`config.mk`:
```
export PLATFORM = asap7
export DESIGN_NAME = lab_mux_arbiter
export DESIGN_NICKNAME = d
export VERILOG_FILES = /design/src/rtl/lab_mux_arbiter.sv
export SDC_FILE = /design/constraint.sdc
export NUM_CORES = 1
export LEC_CHECK = 0
export ABC_AREA = 1
export BUFFER_PORTS_ARGS = -buffer_cell BUFx3_ASAP7_75t_R
export CAP_MARGIN = 20
export CORE_MARGIN = 1
export CORE_UTILIZATION = 52
export CORNER = TC
export CTS_CLUSTER_SIZE = 24
export DETAILED_ROUTE_END_ITERATION = 16
export GPL_TIMING_DRIVEN = 0
export PLACE_DENSITY = 0.82
export SYNTH_ARGS = -nofsm -noshare
export SYNTH_HDL_FRONTEND = slang
export SYNTH_SLANG_ARGS = --single-unit
```
`constraint.sdc`:
```
# times in ps, capacitances in fF
create_clock -name clk -period 220 [get_ports clk]
set_clock_uncertainty 10 [all_clocks]
set_input_delay 22 -clock clk [delete_from_list [all_inputs] [get_ports clk]]
set_output_delay 22 -clock clk [all_outputs]
set_load 10 [all_outputs]
```
`src/rtl/lab_mux_arbiter.sv`:
```
// Round-robin owner of the board's 2-to-1 mux: synchronizes and debounces two
// switch requests, then grants the mux to one requester at a time with a minimum hold.
module lab_mux_arbiter #(
  parameter int DEBOUNCE_CYCLES = 16,
  parameter int HOLD_CYCLES     = 8
) (
  input  logic clk,
  input  logic rst_n,
  input  logic req_x,
  input  logic req_y,
  input  logic x,
  input  logic y,
  output logic s,
  output logic gnt_x,
  output logic gnt_y,
  output logic busy,
  output logic m
);

  localparam int DBW = (DEBOUNCE_CYCLES > 1) ? $clog2(DEBOUNCE_CYCLES) : 1;
  localparam int HW  = (HOLD_CYCLES > 1) ? $clog2(HOLD_CYCLES) : 1;
  localparam logic [DBW-1:0] DB_LAST   = DBW'(DEBOUNCE_CYCLES - 1);
  localparam logic [HW-1:0]  HOLD_LAST = HW'(HOLD_CYCLES - 1);

  typedef enum logic [1:0] {
    IDLE    = 2'd0,
    GRANT_X = 2'd1,
    GRANT_Y = 2'd2
  } state_t;

  // Bit 0 carries requester X, bit 1 carries requester Y.
  logic [1:0]     req_raw;
  logic [1:0]     sync_p0;
  logic [1:0]     sync_p1;
  logic [1:0]     deb_p2;
  logic [DBW-1:0] cnt [2];

  state_t         state;
  logic           last;     // 0 = X served last, 1 = Y served last
  logic [HW-1:0]  hold;
  logic           expired;
  logic           deb_x;
  logic           deb_y;

  assign req_raw = {req_y, req_x};

  // Stage p0/p1: two-flop synchronizer
  always_ff @(posedge clk or negedge rst_n) begin
    if (!rst_n) begin
      sync_p0 <= '0;
      sync_p1 <= '0;
    end else begin
      sync_p0 <= req_raw;
      sync_p1 <= sync_p0;
    end
  end

  // Stage p2: debouncer; a glitch back to the accepted level restarts the count
  always_ff @(posedge clk or negedge rst_n) begin
    if (!rst_n) begin
      deb_p2 <= '0;
      for (int i = 0; i < 2; i++) cnt[i] <= '0;
    end else begin
      for (int i = 0; i < 2; i++) begin
        if (sync_p1[i] != deb_p2[i]) begin
          if (cnt[i] == DB_LAST) begin
            deb_p2[i] <= sync_p1[i];
            cnt[i]    <= '0;
          end else begin
            cnt[i] <= cnt[i] + 1'b1;
          end
        end else begin
          cnt[i] <= '0;
        end
      end
    end
  end

  assign deb_x   = deb_p2[0];
  assign deb_y   = deb_p2[1];
  assign expired = (hold == HOLD_LAST);

  // Arbiter FSM with registered select and grant outputs
  always_ff @(posedge clk or negedge rst_n) begin
    if (!rst_n) begin
      state <= IDLE;
      last  <= 1'b1;
      hold  <= '0;
      s     <= 1'b0;
      gnt_x <= 1'b0;
      gnt_y <= 1'b0;
    end else begin
      case (state)
        IDLE: begin
          if (deb_x && (!deb_y || last)) begin
            state <= GRANT_X;
            hold  <= '0;
            s     <= 1'b0;
            gnt_x <= 1'b1;
            gnt_y <= 1'b0;
            last  <= 1'b0;
          end else if (deb_y) begin
            state <= GRANT_Y;
            hold  <= '0;
            s     <= 1'b1;
            gnt_x <= 1'b0;
            gnt_y <= 1'b1;
            last  <= 1'b1;
          end
        end
        GRANT_X: begin
          if (!expired) begin
            hold <= hold + 1'b1;
          end else if (deb_y) begin
            state <= GRANT_Y;
            hold  <= '0;
            s     <= 1'b1;
            gnt_x <= 1'b0;
            gnt_y <= 1'b1;
            last  <= 1'b1;
          end else if (!deb_x) begin
            state <= IDLE;
            hold  <= '0;
            gnt_x <= 1'b0;
            gnt_y <= 1'b0;
          end
        end
        GRANT_Y: begin
          if (!expired) begin
            hold <= hold + 1'b1;
          end else if (deb_x) begin
            state <= GRANT_X;
            hold  <= '0;
            s     <= 1'b0;
            gnt_x <= 1'b1;
            gnt_y <= 1'b0;
            last  <= 1'b0;
          end else if (!deb_y) begin
            state <= IDLE;
            hold  <= '0;
            gnt_x <= 1'b0;
            gnt_y <= 1'b0;
          end
        end
        default: begin
          state <= IDLE;
          hold  <= '0;
          gnt_x <= 1'b0;
          gnt_y <= 1'b0;
        end
      endcase
    end
  end

  // Gated mux output: driven from the registered grants, 0 while idle
  assign busy = gnt_x | gnt_y;
  assign m    = (gnt_x & x) | (gnt_y & y);

endmodule

```
* Word level (Yosys, flattened, before mapping)
Index checks and enable logic that the tools add are counted.
** Operators by class
- Add/sub/neg operators :: 3
- $mul :: 0
- Divide/modulo/power cells :: 0
- Order comparisons :: 0
- Equal/unequal tests :: 15
- Shifts and indexed selects :: 0
- Mux-type cells :: 48
- Bitwise gates (word level) :: 4
- Reduce and logical (&&, ||, !) cells :: 10
** Operator list (number)
- 2-to-1 mux 3 bit :: 8
- 2-to-1 mux 1 bit :: 22
- 2-to-1 mux 2 bit :: 8
- 2-to-1 mux 4 bit :: 4
- one-hot mux 1 bit (3 select lines) :: 4
- inequality test 3 bit (second input constant) :: 3
- one-hot mux 3 bit (3 select lines) :: 1
- adder 4 x 1 -> 4 bit (second input constant) :: 2
- equality test 4 bit (second input constant) :: 2
- inequality test 4 bit (second input constant) :: 2
- inequality test 2 bit (second input constant) :: 3
- one-hot mux 2 bit (3 select lines) :: 1
- AND reduction 5 bit :: 1
- AND reduction 2 bit :: 2
- AND reduction 4 bit :: 1
- adder 3 x 1 -> 3 bit (second input constant) :: 1
- equality test 3 bit (second input constant) :: 1
- AND reduction 3 bit :: 1
- nonzero test 3 bit :: 1
- AND 1 bit :: 2
- equality test 2 x 1 -> 1 bit (second input constant) :: 1
- equality test 2 bit (second input constant) :: 1
- zero test 2 bit :: 1
- inequality test 1 bit :: 2
- other kinds (4) :: 5
** Storage, ports and cells
- Register bits after elaboration :: 23
- Bits in latches :: 0
- Memory bits (writable) :: 0
- ROM bits :: 0
- Output and inout port bits :: 5
- Word-level logic and storage cells :: 92
- Memories kept :: 0

* Depth between registers and ports, before layout
- Depth in word-level cells :: 5
- Mapped depth :: 7

* Least setup slack after synthesis
Ideal clock, no wire load.
- Path kind :: register to register
- Start point :: reg gnt_y (netlist name)
- End point :: reg last
- Library setup time :: 24.7 ps
- Arrival :: 210.0 ps
- Slack :: -24.7 ps
- Cell stages (with the launch flop) :: 6
- Buffers on the path :: 0
- Period minus slack after synthesis :: 244.7 ps
- Cells stage by stage :: DFFASRHQNx1 -> INVx3 -> OA21x2 -> AO21x1 -> NOR2x1 -> AOI21x1
** RTL lines
- end signal, assigned :: line 87 : last <= 1'b1;
- end signal, assigned :: line 101 : last <= 1'b0;
- end signal, assigned :: line 108 : last <= 1'b1;
- end, declared :: line 39 : logic last;

==> summary.md <==
| Metric | Value |
|---|---|
| Status | finished with violations |
| Failing checks | negative setup slack |
| DPL Wire Length | 196 microns |
| Total power | 554 uW |
| Final worst-path cycle share | 110% |
| Post-synth cell types | 23 |
| WHS | 7.58 ps |
| Row count | 20 |
| # port buffers | 10 |
| Crit-path max cell delay | 62 ps |
| Warning count from the yosys run | 1 |
| Share of the synthesized area in the top cell type | 47.0% |
| Instance count of the mapped netlist | 118 |
| CTS buffer count | 3 |
| ANT nets after route | 0 |
| Placed Cells incl. Taps | 188 |
| M3 routed WL | 174 microns |
| Power Dens Cells | 23800 mW/mm^2 |
| Vias | 1160 |
| First-pass GRT wire length | 495 microns |
| Most frequent cell after synthesis | DFFASRHQNx1 |
| Top FF cell, synth | DFFASRHQNx1 |
| Syn avg cell area | 0.144 sq um |
| CP startpoint kind | register |
| HP Start | req_x |
| CP most frequent cell | OAI21x1 |
| RR Startpoint | gnt_y$_DFFE_PN0P_ |
| Top delay family on crit path | buffers and inverters |
| Area leader, netlist | DFFASRHQNx1 |
| Worst Hold End | sync_p0[0]$_DFF_PN0_ |
| Root buffer cell | BUFx2 |
| Share of post-route cells with drive strength above 1 | 37.1% |
| First DRT Iteration DRCs | 18 |
| DRC viols | 0 |
| Count of final setup violators | 10 |
| GRT overflow | 0 |
| Routed wire per std cell | 1.42 microns |
| Largest net degree at the start of global routing | 22 |
| Core area | 30.6 sq um |
| Die Wd | 7.71 microns |
| Reg-to-reg endpoint | gnt_y$_DFFE_PN0P_ |
| R2R cell count | 7 |
| CP endpoint kind | register |
| Final worst setup slack | -22.1 ps |
| Worst EP arrival | 264 ps |
| Clock Latency Late Sink | 48 ps |
| Reg clk slew, reported paths | 37 ps |
| Asr flop ratio synth | 100% |
| DR pass1 iterations | 3 |
| Seq cells post-synth | 21 |
| Hold path depth | 4 |
| Tmin final | 242 ps |
| Initial Util | 55.3% |
| WP buf/inv | 3 |
| R2R setup slack | -22 ps |
| CTS tree | built |
| H-tree Lvls | 1 |
| Routed wl M4 | 31 microns |
| Unrepaired setup endpoints after global routing | yes |
| CP max-delay cell | DFFASRHQNx1 |
| Total negative slack | -127 ps |
| Clock sink count | 21 |
| Max Cap Viol | 0 |
| LEAKAGE | 0.0175 uW |
| Min-delay worst type | in -> reg |
| Clock Tree Buf Depth | 2 |
| Routed length on M2 | 97 microns |
| GRT Util Overall | 6.55% |
| Final core occ | 76.0% |
| Area Growth Syn to Fin | 37.3% |
| Final #Nets | 185 |
| Max Fclk | 4130 MHz |
| Relative slew margins | 70.3% |
| Die Ht | 7.71 microns |
| Avg Vias per Cell | 5.32 |
| Total wire length | 310 microns |
| Worst Tran Pin Value | 95.0 ps |
| Top post-synthesis cells by area | DFFASRHQNx1 47%, AOI21x1 6.9%, NAND2x1 5.7% |
| Final count of pins violating max slew | 0 |
| Post-synthesis sequential area ratio | 47.0% |
| VDD IR max | 23500 uV |
| Top-Level Pins | 11 |
| CP Cell Sequence | BUFx3, BUFx6f, XOR2x2, INVx2, OAI21x1, OR2x2, OAI21x1 |
| List of most frequent post-synthesis cells | 21 x DFFASRHQNx1, 17 x INVx1, 11 x NAND2x1, 11 x NOR2x1, 10 x AOI21x1 |
| Total die area | 59.4 sq um |
| Placer congestion estimate | 0.458 |
| WP data required | 242 ps |
| Final hold violation count | 0 |
| Vias in the first global route | 1135 |
| Synthesized area | 16.9 sq um |
| Ant. Diodes | 0 |
| Non-filler instance count after layout | 218 |
| Worst-path fanout max | 4 |
| Crit path kind | reg -> reg |
-- cells in the final DEF (no fill, tap or decap) --
cell / count
OA21x2: 3
AOI22x1: 1
AO21x1: 7
INVx6: 1
NOR3x1: 1
AND3x1: 6
BUFx10: 1
BUFx3: 19
NAND3x2: 1
AO22x2: 1
BUFx2: 12
TIEHIx1: 21
XOR2x2: 3
INVx2: 2
NAND2x1: 11
BUFx6f: 7
NOR2x2: 1
NOR2x1: 10
BUFx4f: 2
BUFx12f: 1
AOI21x1: 10
INVx1: 16
NAND3x1: 1
AND2x2: 7
OAI21x1: 7
OR2x2: 1
DFFASRHQNx1: 21
INVx4: 1
AND2x4: 2
NAND2x2: 1
-- worst reg2reg max path, stage by stage, from the launching register on --
cell	delay (ps)
DFFASRHQNx1	62
BUFx3	29
BUFx6f	22
XOR2x2	32
INVx2	14
OAI21x1	18
OR2x2	29
OAI21x1	12
-- metrics by stage --
step / cell area, sq um / setup slack (ps)
after floorplan: 17.9 / -20.7
after global placement: 19.9 / -26.5
after detailed placement: 19.9 / -27.2
after CTS: 22.7 / -15.8
after global routing: 23.3 / -28.7
final: 23.3 / -22.1
-- registers in the layout, indices dropped and copies added (netlist names) --
| name | flops |
|---|---|
| cnt | 8 |
| gnt_y | 1 |
| hold | 3 |
| s | 1 |
| deb_p2 | 2 |
| last | 1 |
| sync_p1 | 2 |
| state | 1 |
| sync_p0 | 2 |
-- how the worst max path moves through the flow --
stage / startpoint / to / slack [ps] / cells after the start
after floorplan: gnt_y$_DFFE_PN0P_ / last$_DFFE_PN1P_ / -21 / 5
after global placement: deb_p2[1]$_DFFE_PN0P_ / s$_DFFE_PN0P_ / -27 / 5
after detailed placement: deb_p2[1]$_DFFE_PN0P_ / s$_DFFE_PN0P_ / -27 / 5
after CTS: gnt_y$_DFFE_PN0P_ / gnt_y$_DFFE_PN0P_ / -16 / 7
after global routing: gnt_y$_DFFE_PN0P_ / last$_DFFE_PN1P_ / -29 / 7
final: gnt_y$_DFFE_PN0P_ / gnt_y$_DFFE_PN0P_ / -22 / 7
-- power breakdown --
part / switching [uW] / internal, uW / total, uW
Clock: 34.4 / 33.1 / 67.5
Combinational: 205 / 170 / 375
Sequential: 10.4 / 102 / 112
Total: 250 / 304 / 554
-- cells by family (layout without fill, tap and decap cells) --
kind of cell,count (synthesis),count (layout),share of synthesized area [%]
other cells,1,21,0.258
simple gates,42,42,24.0
compound gates,29,29,18.8
xor+xnor,3,3,2.84
buf+inv,22,62,7.14
flops,21,21,47.0
-- final cells by class --
| type | instances | area, sq um |
|---|---|---|
| Tap cell | 40 | 1.17 |
| Sequential cell | 21 | 7.96 |
| Multi-Input combinational cell | 74 | 7.93 |
| Timing Repair Buffer | 36 | 3.57 |
| Fill cell | 145 | 7.36 |
| Inverter | 20 | 1.02 |
| Tie cell | 21 | 0.919 |
| Buffer | 2 | 0.262 |
| Clock buffer | 4 | 0.423 |
-- per-layer routing --
| metal | track usage, % | up-vias | part of all wire, % |
|---|---|---|---|
| M1 | - | 468 | - |
| M5 | 1.93 | 0 | 1.9 |
| M6 | 0 | 0 | 0 |
| M3 | 15.0 | 59 | 56 |
| M7 | 0 | - | 0 |
| M2 | 13.0 | 626 | 31 |
| M4 | 1.61 | 7 | 10 |
-- timing repair --
action | CTS | global route
hold buffers | 9 | 0
setup endpoints to repair | 11 | 11
setup buffers | 14 | 3
pin swaps | 8 | 5
endpoints found under the hold margin | 23 | 0
gates resized for setup | 11 | 4
(Power assumes the default switching activity.)
